This run uses the IHP SG13G2 PDK with a modified .lib file. The gates' delay, capacitance and power values were changed, so the results differ from those of the original IHP SG13G2. The other PDK files (.lef, .gds, wire RC) are unchanged.

`src/rtl/com_pkg.sv`:
```
// rtl/com_pkg.sv - shared decode/execute types and the register-pack helper
package com_pkg;

  localparam int NUM_ARCH_REGS = 16;

  typedef enum logic [2:0] {
    CLS_ALU,
    CLS_BRANCH,
    CLS_LOAD,
    CLS_STORE,
    ILLEGAL
  } inst_class_t;

  typedef struct packed {
    logic       used;
    logic [3:0] sel;
  } decode_reg_t;

  typedef struct packed {
    inst_class_t inst_class;
    logic [3:0]  func;
    logic        illegal;
    decode_reg_t rs1;
    decode_reg_t rs2;
    decode_reg_t rd;
    logic        uses_pc;
    logic        has_imm;
    logic [31:0] imm;
  } decode_instruction_2_t;

  typedef struct packed {
    logic [4:0]  rs;
    logic [31:0] val;
    logic        valid;
    logic        predetermined;
  } reg_pack_t;

  typedef struct packed {
    inst_class_t inst_class;
    logic [3:0]  func;
    logic        illegal;
    reg_pack_t   rs1;
    reg_pack_t   rs2;
    reg_pack_t   rs3;
    reg_pack_t   rd;
  } instruction_pack_t;

  typedef struct packed {
    logic        valid;
    logic [31:0] target;
  } flush_t;

  // A predetermined operand (PC or immediate) is always valid regardless of the register use bit.
  function automatic reg_pack_t pack_reg(decode_reg_t r, logic [31:0] val, logic pre);
    reg_pack_t p;
    p.rs            = {1'b0, r.sel};
    p.val           = val;
    p.valid         = pre | r.used;
    p.predetermined = pre;
    return p;
  endfunction

endpackage

```
`src/rtl/opf_scoreboard.sv`:
```
// rtl/opf_scoreboard.sv - register pending vector with RAW/WAW queries; bypass under OPF_BYPASS_EN
module opf_scoreboard
  import com_pkg::*;
#(
  parameter int NUM_REGS = NUM_ARCH_REGS
) (
  input  logic        clk,
  input  logic        rst_n,
  input  logic        set_en,
  input  logic [3:0]  set_sel,
  input  logic        clr_en,
  input  logic        clr_kill,
  input  logic [3:0]  clr_sel,
  input  logic        rel_en,
  input  logic [3:0]  rel_sel,
  input  decode_reg_t src1,
  input  decode_reg_t src2,
  input  decode_reg_t dst,
  output logic        stall1,
  output logic        stall2,
  output logic        bypass1,
  output logic        bypass2,
  output logic        waw
);

  logic [NUM_REGS-1:0] pending;
  logic [NUM_REGS-1:0] pending_next;

  // Clears are applied after the set so a same-cycle collision resolves to cleared.
  always_comb begin
    pending_next = pending;
    if (set_en) pending_next[set_sel] = 1'b1;
    if (clr_en) pending_next[clr_sel] = 1'b0;
    if (rel_en) pending_next[rel_sel] = 1'b0;
    pending_next[0] = 1'b0;
  end

  always_ff @(posedge clk or negedge rst_n) begin
    if (!rst_n) pending <= '0;
    else        pending <= pending_next;
  end

`ifdef OPF_BYPASS_EN
  assign bypass1 = clr_en & ~clr_kill & src1.used & (src1.sel != 4'd0) & (clr_sel == src1.sel);
  assign bypass2 = clr_en & ~clr_kill & src2.used & (src2.sel != 4'd0) & (clr_sel == src2.sel);
`else
  logic unused_clr_kill;
  assign unused_clr_kill = clr_kill;
  assign bypass1 = 1'b0;
  assign bypass2 = 1'b0;
`endif

  assign stall1 = src1.used & (src1.sel != 4'd0) & pending[src1.sel] & ~bypass1;
  assign stall2 = src2.used & (src2.sel != 4'd0) & pending[src2.sel] & ~bypass2;
  assign waw    = dst.used  & (dst.sel  != 4'd0) & pending[dst.sel];

endmodule

```
`src/rtl/operand_fetch.sv`:
```
// rtl/operand_fetch.sv - operand fetch stage between decode and execute; OPF_BYPASS_EN enables writeback bypass
module operand_fetch
  import com_pkg::*;
#(
  parameter int NUM_REGS = NUM_ARCH_REGS
) (
  input  logic                  clk,
  input  logic                  rst_n,
  input  logic                  dec_valid,
  output logic                  dec_ready,
  input  decode_instruction_2_t dec_inst,
  input  logic [31:0]           dec_pc,
  output logic [3:0]            rf_raddr1,
  output logic [3:0]            rf_raddr2,
  input  logic [31:0]           rf_rdata1,
  input  logic [31:0]           rf_rdata2,
  input  logic                  wb_valid,
  input  logic                  wb_kill,
  input  logic [3:0]            wb_rd,
  input  logic [31:0]           wb_data,
  output logic                  op_valid,
  input  logic                  op_ready,
  output instruction_pack_t     op_inst,
  output logic [31:0]           op_pc,
  input  flush_t                flush
);

  logic              stall1, stall2, bypass1, bypass2, waw;
  logic              accept, set_en, rel_en;
  logic [31:0]       val1, val2;
  instruction_pack_t pk;
  logic              unused_flush_target;

  assign unused_flush_target = ^flush.target;

  assign rf_raddr1 = dec_inst.rs1.sel;
  assign rf_raddr2 = dec_inst.rs2.sel;

  assign dec_ready = ~flush.valid & ~(op_valid & ~op_ready)
                   & (dec_inst.illegal | ~(stall1 | stall2 | waw));
  assign accept    = dec_valid & dec_ready;
  assign set_en    = accept & dec_inst.rd.used & (dec_inst.rd.sel != 4'd0) & ~dec_inst.illegal;

  // A flushed entry never reaches execute, so its reservation is returned here.
  assign rel_en = flush.valid & op_valid & ~op_inst.illegal & op_inst.rd.valid
                & (op_inst.rd.rs[3:0] != 4'd0);

  opf_scoreboard #(.NUM_REGS(NUM_REGS)) u_sb (
    .clk      (clk),
    .rst_n    (rst_n),
    .set_en   (set_en),
    .set_sel  (dec_inst.rd.sel),
    .clr_en   (wb_valid),
    .clr_kill (wb_kill),
    .clr_sel  (wb_rd),
    .rel_en   (rel_en),
    .rel_sel  (op_inst.rd.rs[3:0]),
    .src1     (dec_inst.rs1),
    .src2     (dec_inst.rs2),
    .dst      (dec_inst.rd),
    .stall1   (stall1),
    .stall2   (stall2),
    .bypass1  (bypass1),
    .bypass2  (bypass2),
    .waw      (waw)
  );

  always_comb begin
    val1 = (dec_inst.rs1.sel == 4'd0) ? 32'd0 : rf_rdata1;
    val2 = (dec_inst.rs2.sel == 4'd0) ? 32'd0 : rf_rdata2;
    if (bypass1) val1 = wb_data;
    if (bypass2) val2 = wb_data;

    pk            = '0;
    pk.inst_class = dec_inst.illegal ? ILLEGAL : dec_inst.inst_class;
    pk.func       = dec_inst.func;
    pk.illegal    = dec_inst.illegal;
    pk.rs1        = dec_inst.uses_pc ? pack_reg(dec_inst.rs1, dec_pc, 1'b1)
                                     : pack_reg(dec_inst.rs1, val1, 1'b0);
    pk.rs2        = dec_inst.has_imm ? pack_reg(dec_inst.rs2, dec_inst.imm, 1'b1)
                                     : pack_reg(dec_inst.rs2, val2, 1'b0);
    pk.rd         = pack_reg(dec_inst.rd, 32'd0, 1'b0);
  end

  always_ff @(posedge clk or negedge rst_n) begin
    if (!rst_n) begin
      op_valid <= 1'b0;
      op_inst  <= '0;
      op_pc    <= '0;
    end else if (flush.valid) begin
      op_valid <= 1'b0;
    end else if (accept) begin
      op_valid <= 1'b1;
      op_inst  <= pk;
      op_pc    <= dec_pc;
    end else if (op_ready) begin
      op_valid <= 1'b0;
    end
  end

endmodule

```
`config.mk`:
```
export PLATFORM = ihp-sg13g2
export DESIGN_NAME = operand_fetch
export DESIGN_NICKNAME = d
export VERILOG_FILES = /design/src/rtl/com_pkg.sv /design/src/rtl/opf_scoreboard.sv /design/src/rtl/operand_fetch.sv
export SDC_FILE = /design/constraint.sdc
export NUM_CORES = 1
export LEC_CHECK = 0
export ABC_AREA = 1
export BUFFER_PORTS_ARGS = -buffer_cell sg13g2_buf_2
export CAP_MARGIN = 20
export CORE_ASPECT_RATIO = 0.75
export CORE_MARGIN = 24
export CORE_UTILIZATION = 50
export DETAILED_ROUTE_END_ITERATION = 6
export LIB_FILES = /design/modified/sg13g2_stdcell_typ_1p20V_25C.lib
export PLACE_DENSITY = 0.86
export SLEW_MARGIN = 20
export SYNTH_ARGS = -nofsm -noshare
export SYNTH_HDL_FRONTEND = slang
export SYNTH_HIERARCHICAL = 1
export SYNTH_SLANG_ARGS = --single-unit
```
`constraint.sdc`:
```
create_clock -name clk -period 1.9 [get_ports clk]
set_input_delay 0.475 -clock clk [delete_from_list [all_inputs] [get_ports clk]]
set_output_delay 0.475 -clock clk [all_outputs]
set_load 0.01 [all_outputs]
```
`ihp-sg13g2_excerpts/config.mk`:
```
# Some lines of ihp-sg13g2/config.mk
# The design's config.mk overrides what is set with ?=.
export DONT_USE_CELLS += \
sg13g2_lgcp_1 \
sg13g2_sighold \
sg13g2_slgcp_1 \
sg13g2_dfrbp_2
export CORE_MARGIN ?= 17.5
export PLACE_DENSITY ?= 0.65
export MIN_ROUTING_LAYER    ?= Metal2
export MAX_ROUTING_LAYER    ?= Metal5
```
`ihp-sg13g2_excerpts/tech.lef`:
```
# Some lines of ihp-sg13g2/lef/sg13g2_tech.lef
LAYER Metal2
  TYPE ROUTING ;
  DIRECTION VERTICAL ;
  PITCH 0.48 ;
  WIDTH 0.20 ;
END Metal2
LAYER Metal3
  TYPE ROUTING ;
  DIRECTION HORIZONTAL ;
  PITCH 0.42 ;
  WIDTH 0.20 ;
END Metal3
LAYER Metal4
  TYPE ROUTING ;
  DIRECTION VERTICAL ;
  PITCH 0.48 ;
  WIDTH 0.20 ;
END Metal4
LAYER Metal5
  TYPE ROUTING ;
  DIRECTION HORIZONTAL ;
  PITCH 0.42 ;
  WIDTH 0.20 ;
END Metal5
# Some lines of ihp-sg13g2/lef/sg13g2_stdcell.lef
SITE CoreSite
  CLASS CORE ;
  SIZE 0.48 BY 3.78 ;
END CoreSite
```
`ihp-sg13g2_excerpts/setRC.tcl`:
```
# Some lines of ihp-sg13g2/setRC.tcl
# kohm/um and pF/um, for estimates until the routed wires are extracted.
set_layer_rc -layer Metal2 -resistance 2.53519E-03 -capacitance 1.69121E-04
set_layer_rc -layer Metal3 -resistance 1.54329E-03 -capacitance 1.82832E-04
set_layer_rc -layer Metal4 -resistance 6.31424E-04 -capacitance 1.66454E-04
set_layer_rc -layer Metal5 -resistance 6.84051E-04 -capacitance 8.57431E-05
set_wire_rc -signal -resistance 2.07259E-03 -capacitance 1.73072E-04
set_wire_rc -clock -resistance 2.48603E-03 -capacitance 1.44812E-04
```
`ihp-sg13g2_excerpts/modified/cells.lib`:
```
/* Modified .lib (not the original IHP SG13G2 values) */
/* Excerpt of the modified library that the flow read. It holds, for a selection of cell families,
   the type with the most total area after synthesis (run 1). It also covers part of the worst setup
   path after layout (run 1). Delay tables are given for some arcs of that path, cut to the rows and
   columns near its slews and loads. The other tables are samples, cut to their first index points.
   Other cells, attributes and tables are omitted. */
/* /design/modified/sg13g2_stdcell_typ_1p20V_25C.lib (modified) */
library (sg13g2_stdcell_typ_1p20V_25C) {
  delay_model : table_lookup;
  capacitive_load_unit (1,pf);
  leakage_power_unit : "1pW";
  time_unit : "1ns";
  voltage_unit : "1V";
  input_threshold_pct_fall : 50;
  input_threshold_pct_rise : 50;
  nom_voltage : 1.2;
  output_threshold_pct_fall : 50;
  output_threshold_pct_rise : 50;
  slew_lower_threshold_pct_fall : 20;
  slew_lower_threshold_pct_rise : 20;
  slew_upper_threshold_pct_fall : 80;
  slew_upper_threshold_pct_rise : 80;
  power_lut_template (POWER_7x7ds1) {
    variable_1 : input_transition_time;
    variable_2 : total_output_net_capacitance;
  }
  lu_table_template (TIMING_DELAY_7x7ds1) {
    variable_1 : input_net_transition;
    variable_2 : total_output_net_capacitance;
  }
  power_lut_template (passive_POWER_7x1ds1) {
    variable_1 : input_transition_time;
  }
  cell (sg13g2_a21oi_1) {
    area : 9.072;
    cell_leakage_power : 78.9891;
    pin (Y) {
      direction : "output";
      function : "!((A1*A2)+B1)";
      max_capacitance : 0.3;
      timing () {
        related_pin : "A2";
        timing_sense : negative_unate;
        timing_type : combinational;
        cell_fall (TIMING_DELAY_7x7ds1) {
          index_1 ("0.0186, 0.0966");
          index_2 ("0.001, 0.0234");
          values ( \
            "0.0345439, 0.109212", \
            "0.0572949, 0.138711" \
          );
        }
      }
      internal_power () {
        related_pin : "B1";
        rise_power (POWER_7x7ds1) {
          index_1 ("0.0186, 0.0966");
          index_2 ("0.001, 0.0234, 0.039");
          values ( \
            "0.00271188, 0.00325296, 0.00320304", \
            "0.00264, 0.00295201, 0.00301009" \
          );
        }
      }
    }
    pin (A1) {
      direction : "input";
      capacitance : 0.0030742;
    }
    pin (A2) {
      direction : "input";
      capacitance : 0.00311048;
    }
    pin (B1) {
      direction : "input";
      capacitance : 0.00293586;
    }
  }
  cell (sg13g2_and2_1) {
    area : 9.072;
    cell_leakage_power : 68.805;
    pin (X) {
      direction : "output";
      function : "(A*B)";
      max_capacitance : 0.3;
      timing () {
        related_pin : "A";
        timing_sense : positive_unate;
        timing_type : combinational;
        cell_rise (TIMING_DELAY_7x7ds1) {
          index_1 ("0.0186, 0.0966, 0.174");
          index_2 ("0.001, 0.0234");
          values ( \
            "0.0430934, 0.0878033", \
            "0.0640167, 0.109359", \
            "0.0777472, 0.123627" \
          );
        }
      }
    }
    pin (A) {
      direction : "input";
      capacitance : 0.00353416;
    }
    pin (B) {
      direction : "input";
      capacitance : 0.00352521;
    }
  }
  cell (sg13g2_buf_16) {
    area : 45.36;
    cell_leakage_power : 1163.73;
    pin (X) {
      direction : "output";
      function : "A";
      max_capacitance : 4.8;
    }
    pin (A) {
      direction : "input";
      capacitance : 0.0209714;
    }
  }
  cell (sg13g2_buf_2) {
    area : 9.072;
    pin (X) {
      direction : "output";
      function : "A";
      max_capacitance : 0.6;
      timing () {
        related_pin : "A";
        timing_sense : positive_unate;
        timing_type : combinational;
        cell_rise (TIMING_DELAY_7x7ds1) {
          index_1 ("0.0186, 0.0966, 0.174");
          index_2 ("0.001, 0.0468");
          values ( \
            "0.0386871, 0.0870794", \
            "0.0645208, 0.113659", \
            "0.0812358, 0.131396" \
          );
        }
      }
    }
    pin (A) {
      direction : "input";
      capacitance : 0.00322169;
    }
  }
  cell (sg13g2_dfrbpq_1) {
    area : 48.9888;
    cell_leakage_power : 403.308;
    pin (Q) {
      direction : "output";
      function : "IQ";
      max_capacitance : 0.3;
      timing () {
        related_pin : "CLK";
        timing_sense : non_unate;
        timing_type : rising_edge;
        cell_rise (TIMING_DELAY_7x7ds1) {
          index_1 ("0.0186, 0.0966, 0.174");
          index_2 ("0.001, 0.0234");
          values ( \
            "0.117234, 0.166167", \
            "0.145412, 0.194776", \
            "0.164664, 0.213938" \
          );
        }
      }
    }
    pin (CLK) {
      direction : "input";
      capacitance : 0.00382216;
      internal_power () {
        rise_power (passive_POWER_7x1ds1) {
          index_1 ("0.0186, 0.0966, 0.174");
          values ( \
            "0.0125934, 0.012153, 0.0121831" \
          );
        }
      }
    }
    pin (D) {
      direction : "input";
      capacitance : 0.00195908;
    }
    pin (RESET_B) {
      direction : "input";
      capacitance : 0.00701959;
    }
    ff (IQ,IQN) {
      clear : "RESET_B'";
      clocked_on : "CLK";
      next_state : "D";
    }
  }
  cell (sg13g2_inv_1) {
    area : 5.4432;
    cell_leakage_power : 65.5233;
    pin (Y) {
      direction : "output";
      function : "!(A)";
      max_capacitance : 0.3;
      timing () {
        related_pin : "A";
        timing_sense : negative_unate;
        timing_type : combinational;
        cell_rise (TIMING_DELAY_7x7ds1) {
          index_1 ("0.0186, 0.0966, 0.174");
          index_2 ("0.001, 0.0234, 0.039");
          values ( \
            "0.0123388, 0.0509381, 0.0768822", \
            "0.0239, 0.0764274, 0.103405", \
            "0.0296756, 0.096618, 0.126742" \
          );
        }
      }
    }
    pin (A) {
      direction : "input";
      capacitance : 0.0041578;
    }
  }
  cell (sg13g2_nand2_1) {
    area : 7.2576;
    cell_leakage_power : 56.8719;
    pin (Y) {
      direction : "output";
      function : "!(A*B)";
      max_capacitance : 0.3;
      timing () {
        related_pin : "B";
        timing_sense : negative_unate;
        timing_type : combinational;
        cell_rise (TIMING_DELAY_7x7ds1) {
          index_1 ("0.0186, 0.0966, 0.174");
          index_2 ("0.001, 0.0234, 0.039");
          values ( \
            "0.022772, 0.0776038, 0.114841", \
            "0.0449235, 0.114787, 0.153091", \
            "0.0567066, 0.144566, 0.18701" \
          );
        }
      }
      internal_power () {
        related_pin : "B";
        rise_power (POWER_7x7ds1) {
          index_1 ("0.0186, 0.0966");
          index_2 ("0.001, 0.0234, 0.039");
          values ( \
            "0.00274295, 0.00295042, 0.00291571", \
            "0.00252844, 0.002759, 0.00276631" \
          );
        }
      }
    }
    pin (A) {
      direction : "input";
      capacitance : 0.00375171;
    }
    pin (B) {
      direction : "input";
      capacitance : 0.00387156;
    }
  }
  cell (sg13g2_nor2_1) {
    area : 7.2576;
    cell_leakage_power : 76.2896;
    pin (Y) {
      direction : "output";
      function : "!(A+B)";
      max_capacitance : 0.3;
      timing () {
        related_pin : "B";
        timing_sense : negative_unate;
        timing_type : combinational;
        cell_rise (TIMING_DELAY_7x7ds1) {
          index_1 ("0.0186, 0.0966");
          index_2 ("0.001, 0.0234");
          values ( \
            "0.0315449, 0.149417", \
            "0.0519033, 0.180837" \
          );
        }
      }
    }
    pin (A) {
      direction : "input";
      capacitance : 0.00310149;
    }
    pin (B) {
      direction : "input";
      capacitance : 0.00297744;
    }
  }
  cell (sg13g2_nor2_2) {
    area : 10.8864;
    pin (Y) {
      direction : "output";
      function : "!(A+B)";
      max_capacitance : 0.3;
      timing () {
        related_pin : "A";
        timing_sense : negative_unate;
        timing_type : combinational;
        cell_fall (TIMING_DELAY_7x7ds1) {
          index_1 ("0.0186, 0.0966, 0.174");
          index_2 ("0.001, 0.0234");
          values ( \
            "0.0210439, 0.045227", \
            "0.043512, 0.0818497", \
            "0.0561491, 0.106611" \
          );
        }
      }
      timing () {
        related_pin : "B";
        timing_sense : negative_unate;
        timing_type : combinational;
        cell_rise (TIMING_DELAY_7x7ds1) {
          index_1 ("0.0186, 0.0966, 0.174");
          index_2 ("0.001, 0.0234, 0.039");
          values ( \
            "0.0276442, 0.0883923, 0.129028", \
            "0.0459106, 0.118585, 0.160133", \
            "0.0553099, 0.143836, 0.189058" \
          );
        }
      }
    }
    pin (A) {
      direction : "input";
      capacitance : 0.00591939;
    }
    pin (B) {
      direction : "input";
      capacitance : 0.00571641;
    }
  }
  cell (sg13g2_o21ai_1) {
    area : 9.072;
    cell_leakage_power : 91.1808;
    pin (Y) {
      direction : "output";
      function : "!((A1+A2)*B1)";
      max_capacitance : 0.3;
      timing () {
        related_pin : "A1";
        timing_sense : negative_unate;
        timing_type : combinational;
        cell_rise (TIMING_DELAY_7x7ds1) {
          index_1 ("0.0186, 0.0966");
          index_2 ("0.001, 0.0234");
          values ( \
            "0.0487943, 0.163248", \
            "0.0696043, 0.186903" \
          );
        }
      }
    }
    pin (A1) {
      direction : "input";
      capacitance : 0.00492246;
    }
    pin (A2) {
      direction : "input";
      capacitance : 0.00487728;
    }
    pin (B1) {
      direction : "input";
      capacitance : 0.00468606;
    }
  }
  cell (sg13g2_tielo) {
    area : 7.2576;
    cell_leakage_power : 38.7582;
    pin (L_LO) {
      direction : "output";
      function : "0";
    }
  }
}
```
The following results are with the modified .lib, not the original.
The excerpt's cells in the synthesized netlist (run 1)
{ "synth_cell_usage": {"columns": ["cell_type", "count", "area_um2"], "rows": [
  ["dfrbpq_1", 137, 6711.5],
  ["nand2_1", 319, 2315.2],
  ["a21oi_1", 163, 1478.7],
  ["buf_16", 18, 816.5],
  ["nor2_1", 89, 645.9],
  ["buf_2", 24, 217.7],
  ["inv_1", 32, 174.2],
  ["nor2_2", 11, 119.8],
  ["o21ai_1", 7, 63.5],
  ["and2_1", 4, 36.3],
  ["tielo", 2, 14.5],
  ["other types (15)", 383, 3855.4],
  ["total", 1189, 16449.2]
]} }

Worst setup path after layout (run 1), arc by arc
With extracted wires. A load is pins plus wire; the timer also models wire resistance, so a delay can differ from the table's value at that load.
{ "layout_path_start": {"path_type": "input -> output", "port_arrival_ns": 0.4750} }
{ "layout_arcs": {"columns": ["cell_type", "pins", "edges", "wire_delay_in_ns", "in_slew_ns", "fanout", "load_pF", "cell_delay_ns", "out_arrival_ns"], "rows": [
  ["buf_2", "A to X", "fall to fall", 0.0001, 0.0002, 5, 0.0387, 0.0706, 0.5457],
  ["buf_1", "A to X", "fall to fall", 0.0005, 0.0490, 5, 0.0265, 0.0884, 0.6345],
  ["nand2_1", "B to Y", "fall to rise", 0.0002, 0.0609, 1, 0.0038, 0.0427, 0.6774],
  ["a21oi_1", "A2 to Y", "rise to fall", 0.0000, 0.0314, 1, 0.0034, 0.0465, 0.7239],
  ["nor2_1", "B to Y", "fall to rise", 0.0000, 0.0330, 1, 0.0045, 0.0542, 0.7781],
  ["nand2_1", "A to Y", "rise to fall", 0.0000, 0.0502, 1, 0.0083, 0.0622, 0.8403],
  ["a21oi_2", "A1 to Y", "fall to rise", 0.0001, 0.0537, 1, 0.0099, 0.0638, 0.9042],
  ["nor2_2", "A to Y", "rise to fall", 0.0002, 0.0532, 1, 0.0066, 0.0387, 0.9430],
  ["nor2_2", "B to Y", "fall to rise", 0.0000, 0.0245, 2, 0.0118, 0.0588, 1.0019],
  ["nand2_2", "A to Y", "rise to fall", 0.0000, 0.0577, 1, 0.0074, 0.0462, 1.0482],
  ["a21oi_2", "A1 to Y", "fall to rise", 0.0000, 0.0345, 2, 0.0126, 0.0650, 1.1133],
  ["buf_2", "A to X", "rise to rise", 0.0001, 0.0642, 1, 0.0213, 0.0751, 1.1885]
]} }
{ "layout_capture": {"arrival_time_ns": 1.1891, "required_time_ns": 1.4250, "setup_slack_ns": 0.2359} }

The following results are with the modified .lib, not the original.
==> metrics.txt, run 1 <==
Synth Instances 1189; Synth area leader dfrbpq_1; Fin. Hold Viols 0; # setup viols final 0; clk root buf buf_8; Mapped Area 16400 um2; core area 31600 um2; die width between 200 and 300 um; ys flop type dfrbpq_1; site row count 40; Power Density slightly below 600 nW/um2; Tap Cells 0; Max Cap Viol 0; Initial Util 0.520; clock transition at the registers of the reported paths ~20 ps; Peak VDD IR 16.2 mV; post_cts resized 0; nature of the critical path endpoint output pin; maximum number of buffers from clock root to sink 3; first-pass GRT wire length 69900 um; Total Routing Usage GR 0.118; DR vias/cell approximately 5.6; syn_area_per_cell around 14 um2; initial antenna violation count 0; routed wl Metal3 22100 um; synthesis-to-finish area growth 24.2%; share of layout cells above drive strength 1 0.365; final wirelength slightly below 50000 um; Fmax approximately 0.60 GHz; largest cells by area after synthesis dfrbpq_1 41%, nand2_1 14%, nand2_2 9.8%, a21oi_1 9.0%, buf_16 5.0%; Residual DRC 0; Layout Skew about 9.0 ps; Top Metal Used Metal5; CTS tree built; Slew HR 0.875; max-fanout violation count 1; Yosys top cell area share 0.408; CTS Buf Count 49; RSZ-0062 raised after global routing false; synth warn 4; register bit total from synthesis about 140; worst slew pin tran roughly 310 ps; Worst Setup Path Type input pin to output pin; DP Area approximately 19000 um2; DRT Metal2 WL 24800 um; largest net degree at the start of global routing 65; Leak Pwr about 600 nW; number of buffers added on ports about 330; I/O pin count between 400 and 500; die area ~53000 um2; DR pass1 iterations 5; Synth cell types 26; setup TNS 0 ps; Worst EP required between 1000 and 1500 ps; Slew Viols, Final 0; Metal4 wire len 1550 um; RD Place Congestion between 0.6 and 0.7; CTS H-Tree Depth 5; violated checks fanout limit; Diodes inserted 0; CP max FO 5; post-synthesis sequential area ratio 0.408; hpwl dp between 30000 and 40000 um; nets roughly 1800; status complete, but fails checks; Via Count 8941; Iter 0 DRT Violations ~730; number of global-route vias before repair between 9000 and 10000; Clock Latency Late Sink ~270 ps; fin crit period roughly 1700 ps; post-route ant nets 0; crit start category input pin; fin util 0.646; post-route cell area approximately 20000 um2; Post-CTS Hold Fix Bufs 0; hold slack 224 ps; fin crit share 0.876; Die Y a little over 200 um; grt ovf 0; CTS Sinks between 100 and 150; type of the most critical hold path flop to flop; CP Data Arrival Time between 1000 and 1500 ps; wire length per cell a little over 30 um; Setup Buffers After CTS 0
## metal layers
layer,global-route usage,vias to the layer above
Metal2,0.283,4060
Metal4,0.000656,7
Metal3,0.195,346
Metal1,-,4528
Metal5,0,-
## path summary, 6_finish.rpt
| check | cells after the start | from | to | slack [ps] |
|---|---|---|---|---|
| min reg2reg | 2 | op_pc[2] | op_pc[2] | 220 |
| min in group asynchronous | 1 | rst_n | op_pc[18] | 420 |
| max reg2reg | 15 | u_sb/pending[14] | u_sb/pending[1] | 600 |
| max in group asynchronous | 4 | rst_n | op_valid | 950 |
| min | 2 | op_pc[2] | op_pc[2] | 220 |
| max | 12 | dec_inst[39] | dec_ready | 240 |
## cell usage after synthesis (11+ instances only)
cell type,count
nand2_1,319
a21oi_1,163
nand2_2,148
dfrbpq_1,137
buf_1,95
nor2_1,89
nor2b_1,64
inv_1,32
buf_2,24
buf_16,18
a221oi_1,15
nor3_2,12
nor2_2,11
## cells by family after synthesis
family,synth area share
other cells,0.000882
flops,0.408
buf+inv,0.131
compound gates,0.118
simple gates,0.342
## sequential cells by signal (all words and copies together) (netlist names)
register / count
op_valid: 1
u_sb/pending: 15
op_pc: 32
op_inst: 89
## final cells by class
class                           count  area (um2)
Clock buffer                       49        1500
Clock inverter                      9        49.0
Fill cell                        1642       11200
Inverter                           44         272
Multi-Input combinational cell    859        7570
Sequential cell                   137        6710
Tie cell                           77         559
Timing Repair Buffer              425        3760
## placed cells by master, fill, tap and decap left out, types with 3 or more instances in the layout
cell	count
inv_2	9
a22oi_1	5
nor2_2	11
tielo	77
nor2_1	89
buf_16	16
dfrbpq_1	137
buf_1	82
nand2_1	319
a21oi_1	163
buf_8	35
o21ai_1	7
and2_1	4
nor4_1	3
nor2b_1	64
buf_4	4
a21oi_2	9
nor3_1	3
inv_4	3
a221oi_1	15
nand2_2	148
nand2b_1	6
buf_2	337
nor3_2	12
inv_1	41
## report_power, final
part / switching (mW) / internal (mW)
Clock: 1.29 / 3.13
Combinational: 1.06 / 0.932
Sequential: 0.279 / 5.25
Total: 2.63 / 9.31
## stage by stage
step / std cells / worst slack (ps) / power (mW)
floorplan: 1264 / 302 / 6.63
finish: 1600 / 236 / 11.9
CTS: 1600 / 241 / 11.9
detailed placement: 1542 / 174 / 7.51
global route: 1600 / 151 / 12.3
global placement: 1542 / 180 / 7.45
## worst max-delay path, cell delays in order
cell and delay, ps:
buf_2 70, buf_1 90, nand2_1 40, a21oi_1 50, nor2_1 50, nand2_1 60
a21oi_2 60, nor2_2 40, nor2_2 60, nand2_2 50, a21oi_2 70, buf_2 80
Power figures use the tool's default switching activity.
==> inputs of run 2 (changes only) <==
==> constraint.sdc (replaced) <==
create_clock -name clk -period 1.9 [get_ports clk]
set_input_delay 0.38 -clock clk [delete_from_list [all_inputs] [get_ports clk]]
set_output_delay 0.38 -clock clk [all_outputs]
set_load 0.01 [all_outputs]
The following results are with the modified .lib, not the original.
==> run 2 against run 1 <==
  * The run still ends with fanout limit unresolved
  * Sequential power about the same
  * Combinational power about the same
  * Critical path depth unchanged
  * Flip-flop and latch count stayed put
  * Die area stayed put
  * Design area unchanged
  * Critical path type unchanged
  * Largest cell class unchanged
  * Largest power group unchanged
==> metrics.txt, run 2 (synthesis results as in run 1) <==
nets 1821; CTS tree built; type of the most critical hold path flop to flop; CTS Buf Count 49; status complete, but fails checks; fin crit share 0.771; Setup Buffers After CTS 0; Slew HR 0.889; largest net degree at the start of global routing between 60 and 70; Fin. Hold Viols 0; Hold Path Depth 2; CTS H-Tree Depth 5; Layout Skew between 6 and 7 ps; Iter 0 DRT Violations 540; commonest non-fill, non-tap cells in the layout 340 x buf_2, 319 x nand2_1, 163 x a21oi_1; RSZ-0062 raised after global routing false; register area about 6700 um2; CP Data Arrival Time around 1100 ps; crit-path max cell delay approximately 90 ps; setup TNS 0 ps; Initial Util 0.520; Power Density 585 nW/um2; Reg with most FFs op_inst; Max Cap Viol 0; clock transition at the registers of the reported paths roughly 20 ps; Crit-path slowest cell buf_1; DR vias/cell 5.56; I/O pin count between 400 and 500; synthesis-to-finish area growth 24.2%; share of layout cells above drive strength 1 0.366; clk root buf buf_8; crit start category input pin; # setup viols final 0; Tap Cells 0; WP buf/inv 3; fin util 0.646; worst slew pin tran around 280 ps; number of buffers added on ports around 330; max-fanout violation count 1; wire length per cell 29.9 um; max reg flops between 80 and 90; violated checks fanout limit; Via Count roughly 8900; Setup crit start dec_inst[39]; Worst EP required 1520 ps; Hold Path Sink op_pc[1]; fin crit period 1470 ps; DP Area 18900 um2; Slew Viols, Final 0; die area roughly 53000 um2; post-route ant nets 0; Levels on crit path 12; commonest non-fill, non-tap cell in the layout buf_2; CP top delay family simple AND/OR/NAND/NOR gates; nature of the critical path endpoint output pin; CTS Sinks about 140; hpwl dp 39500 um; DR pass1 iterations 5; total power 12.0 mW; final wirelength between 40000 and 50000 um; Worst R2R Start u_sb/pending[4]; Fmax ~0.68 GHz; CP max FO 6; area occupied by multi-input gates ~7600 um2; hold slack between 200 and 250 ps; post_cts resized 0; Worst Setup Path Type input pin to output pin; worst reg2reg path depth 15; site row count 40; RD Place Congestion 0.613; hold path start op_pc[1]; post-route cell area between 20000 and 25000 um2; worst-path cell chain buf_2 > buf_1 > nand2_1 > a21oi_1 > nor2_1 > nand2_1 > a21oi_2 > nor2_2 > nor2_2 > nand2_2 > a21oi_2 > buf_2; first-pass GRT wire length a little under 70000 um; Peak VDD IR 17.2 mV; Diodes inserted 0; FF-to-FF setup slack 550 ps; grt ovf 0; Total Routing Usage GR 0.116; Residual DRC 0; Leak Pwr 602 nW; initial antenna violation count 0; core area about 32000 um2; Clock Latency Late Sink about 260 ps; filler cell count ~1600; number of global-route vias before repair between 9000 and 10000; biggest regs op_inst (89), op_pc (32), u_sb/pending (15); Worst R2R End op_inst[126]; die width ~260 um; maximum number of buffers from clock root to sink 3; Die Y about 200 um; Post-CTS Hold Fix Bufs 0
[run 2: cell types whose count changed in the layout (fill, tap and decap cells not counted)]
cell   delta
buf_1     -1
buf_2     +3
buf_8     +1
buf_4     -3
[run 2: area by class of cell]
type,count,share of cell area
multi-input cells,859,0.371
flip-flops and latches,137,0.329
repair buffers,425,0.184
clock buffers,49,0.0736
tie cells,77,0.0274
inverters,44,0.0133
clock inverters,9,0.00240
[run 2: through the flow]
step                cells  worst slack, ps
floorplan            1264              397
global placement     1542              233
detailed placement   1542              213
CTS                  1600              436
global route         1600              326
finish               1600              435
[run 2: where the power goes]
part           switching [mW]  internal [mW]
registers               0.283           5.25
clock network            1.30           3.13
logic                    1.06          0.932
[run 2: worst max-delay path by stage]
stage                                  to  slack (ps)
final                           dec_ready         430
after global routing      u_sb/pending[8]         330
after CTS                       dec_ready         440
after detailed placement      op_inst[83]         210
after global placement       op_inst[145]         230
after floorplan           u_sb/pending[4]         400
[run 2: per-layer routing]
metal / up-vias / routed length [um] / global-route usage / share of wire
Metal4: 7 / 1210 / 0.00107 / 0.025
Metal5: - / 132 / 0.00125 / 0.0028
Metal3: 239 / 21900 / 0.194 / 0.46
Metal1: 4533 / - / - / -
Metal2: 4113 / 24500 / 0.274 / 0.51
[run 2: tightest hold or removal path: stages, from the launching register on]
cell,delay (ps)
dfrbpq_1,140
nand2_2,30
nand2_1,30
==> inputs of run 3 (changes only) <==
--- a/config.mk
+++ b/config.mk
@@ -10,10 +10,10 @@
 export CAP_MARGIN = 20
 export CORE_ASPECT_RATIO = 0.75
 export CORE_MARGIN = 24
-export CORE_UTILIZATION = 50
+export CORE_UTILIZATION = 46
 export DETAILED_ROUTE_END_ITERATION = 6
 export LIB_FILES = /design/modified/sg13g2_stdcell_typ_1p20V_25C.lib
-export PLACE_DENSITY = 0.86
+export PLACE_DENSITY = 0.84
 export SLEW_MARGIN = 20
 export SYNTH_ARGS = -nofsm -noshare
 export SYNTH_HDL_FRONTEND = slang
==> constraint.sdc (replaced) <==
create_clock -name clk -period 1.18 [get_ports clk]
set_input_delay 0.236 -clock clk [delete_from_list [all_inputs] [get_ports clk]]
set_output_delay 0.236 -clock clk [all_outputs]
set_load 0.01 [all_outputs]
The following results are with the modified .lib, not the original.
==> run 3 against run 2 <==
  * The flow finishes with violations (fanout limit, setup timing)
  * Non-clock buffer count rose by 63
  * First-iteration DRC count up 6.5%
  * Worst hold slack got worse by 120 ps
  * Largest power group unchanged
==> metrics.txt, run 3 (synthesis results as in run 1) <==
status complete, but fails checks; commonest non-fill, non-tap cell in the layout buf_2; Diodes inserted 0; Worst EP required 1340 ps; Die Y 212 um; grt ovf 0; RSZ-0062 raised after global routing true; Via Count 9191; synthesis-to-finish area growth 32.4%; post-route cell area between 20000 and 25000 um2; nature of the critical path endpoint flop; Iter 0 DRT Violations approximately 580; wire length per cell between 20 and 30 um; type of the most critical hold path input pin to flop; Leak Pwr around 700 nW; Worst Setup Path Type flop to flop; final wirelength roughly 50000 um; die area about 56000 um2; core area between 30000 and 40000 um2; site row count 42; Slew Viols, Final 0; biggest regs op_inst (89), op_pc (32), u_sb/pending (15); Residual DRC 0; clock transition at the registers of the reported paths ~20 ps; DR pass1 iterations 5; CP Data Arrival Time 1410 ps; nets between 1500 and 2000; DR vias/cell approximately 5.5; violated checks fanout limit, setup timing; CTS Buf Count 49; # setup viols final 59; number of buffers added on ports roughly 330; number of global-route vias before repair between 9000 and 10000; max-fanout violation count 1; share of layout cells above drive strength 1 0.406; crit start category flop; Peak VDD IR about 16 mV; Slew HR 0.895; I/O pin count 434; Total Routing Usage GR 0.111; CTS tree built; hpwl dp roughly 40000 um; setup TNS -1460 ps; max reg flops ~90; die width about 270 um; commonest non-fill, non-tap cells in the layout 347 x buf_2, 301 x nand2_1, 166 x nand2_2; fin crit period around 1300 ps; largest net degree at the start of global routing 65; Tap Cells 0; maximum number of buffers from clock root to sink 3; first-pass GRT wire length 70900 um; Clock Latency Late Sink about 270 ps; worst slew pin tran 263 ps; Layout Skew around 8.3 ps; post-route ant nets 0; final worst slack -71.2 ps; Reg with most FFs op_inst; Max Cap Viol 0; DP Area around 20000 um2; Initial Util 0.475; fin util 0.629; Fin. Hold Viols 0; CTS Sinks about 140; Fmax roughly 0.8 GHz; fin crit share 1.06; RD Place Congestion 0.606; CP max FO 5; Power Density between 800 and 900 nW/um2; initial antenna violation count 0; clk root buf buf_8; Post-CTS Hold Fix Bufs 0; CTS H-Tree Depth 5
## run 3: layout make-up
cell class                 count  area, um2
timing repair buffer         488       4960
sequential                   137       6720
fill                        1765      12800
multi-input combinational    859       7680
clock buffer                  49       1500
inverter                      44        303
tie                           77        559
clock inverter                 9       49.0
## run 3: stage by stage
stage / power, mW / setup WS, ps / cells / hold WS [ps]
global route: 20.1 / -175 / 1663 / 73.2
detailed placement: 12.3 / -325 / 1596 / 215
floorplan: 10.7 / -161 / 1264 / 202
CTS: 19.5 / -67.7 / 1661 / 79.0
finish: 19.6 / -71.2 / 1663 / 110
global placement: 12.2 / -200 / 1595 / 217
## run 3: critical path, stage by stage, from the launching register on
cell,delay (ps)
dfrbpq_1,140
inv_1,40
nand2_1,50
a21oi_1,70
a21oi_1,60
nand2_1,40
nor2_2,30
nor2_2,70
nand2_2,50
a21oi_2,60
buf_2,60
nand2_2,40
nor3_2,80
inv_2,50
nor3_2,130
a21oi_1,70
a221oi_1,80
## run 3: layer usage
metal,GRT usage,vias up,wire (um)
Metal5,0.000371,-,79
Metal4,0.000229,6,1360
Metal3,0.184,261,22400
Metal2,0.267,4257,25400
Metal1,-,4667,-
## run 3: where the power goes
| group | internal (mW) | switching, mW |
|---|---|---|
| sequential | 8.46 | 0.458 |
| combinational | 1.74 | 1.79 |
| clock | 5.04 | 2.07 |
## run 3: path summary, 6_finish.rpt
check / from / depth (start not counted) / end / slack, ps
min in group asynchronous: rst_n / 1 / op_pc[6] / 230
max in group asynchronous: rst_n / 3 / op_inst[121] / 620
setup / recovery: u_sb/pending[3] / 16 / u_sb/pending[11] / -70
hold / removal: dec_pc[31] / 3 / op_pc[31] / 110
setup reg to reg: u_sb/pending[3] / 16 / u_sb/pending[11] / -70
hold reg to reg: u_sb/pending[7] / 2 / u_sb/pending[7] / 220
## run 3: repair_timing
action                                  4_1_cts  5_1_grt
endpoints found under the setup margin      127      134
pin swaps                                    11        4
resized for setup                            31       50
gates cloned                                  0        0
setup buffers                                 7        4
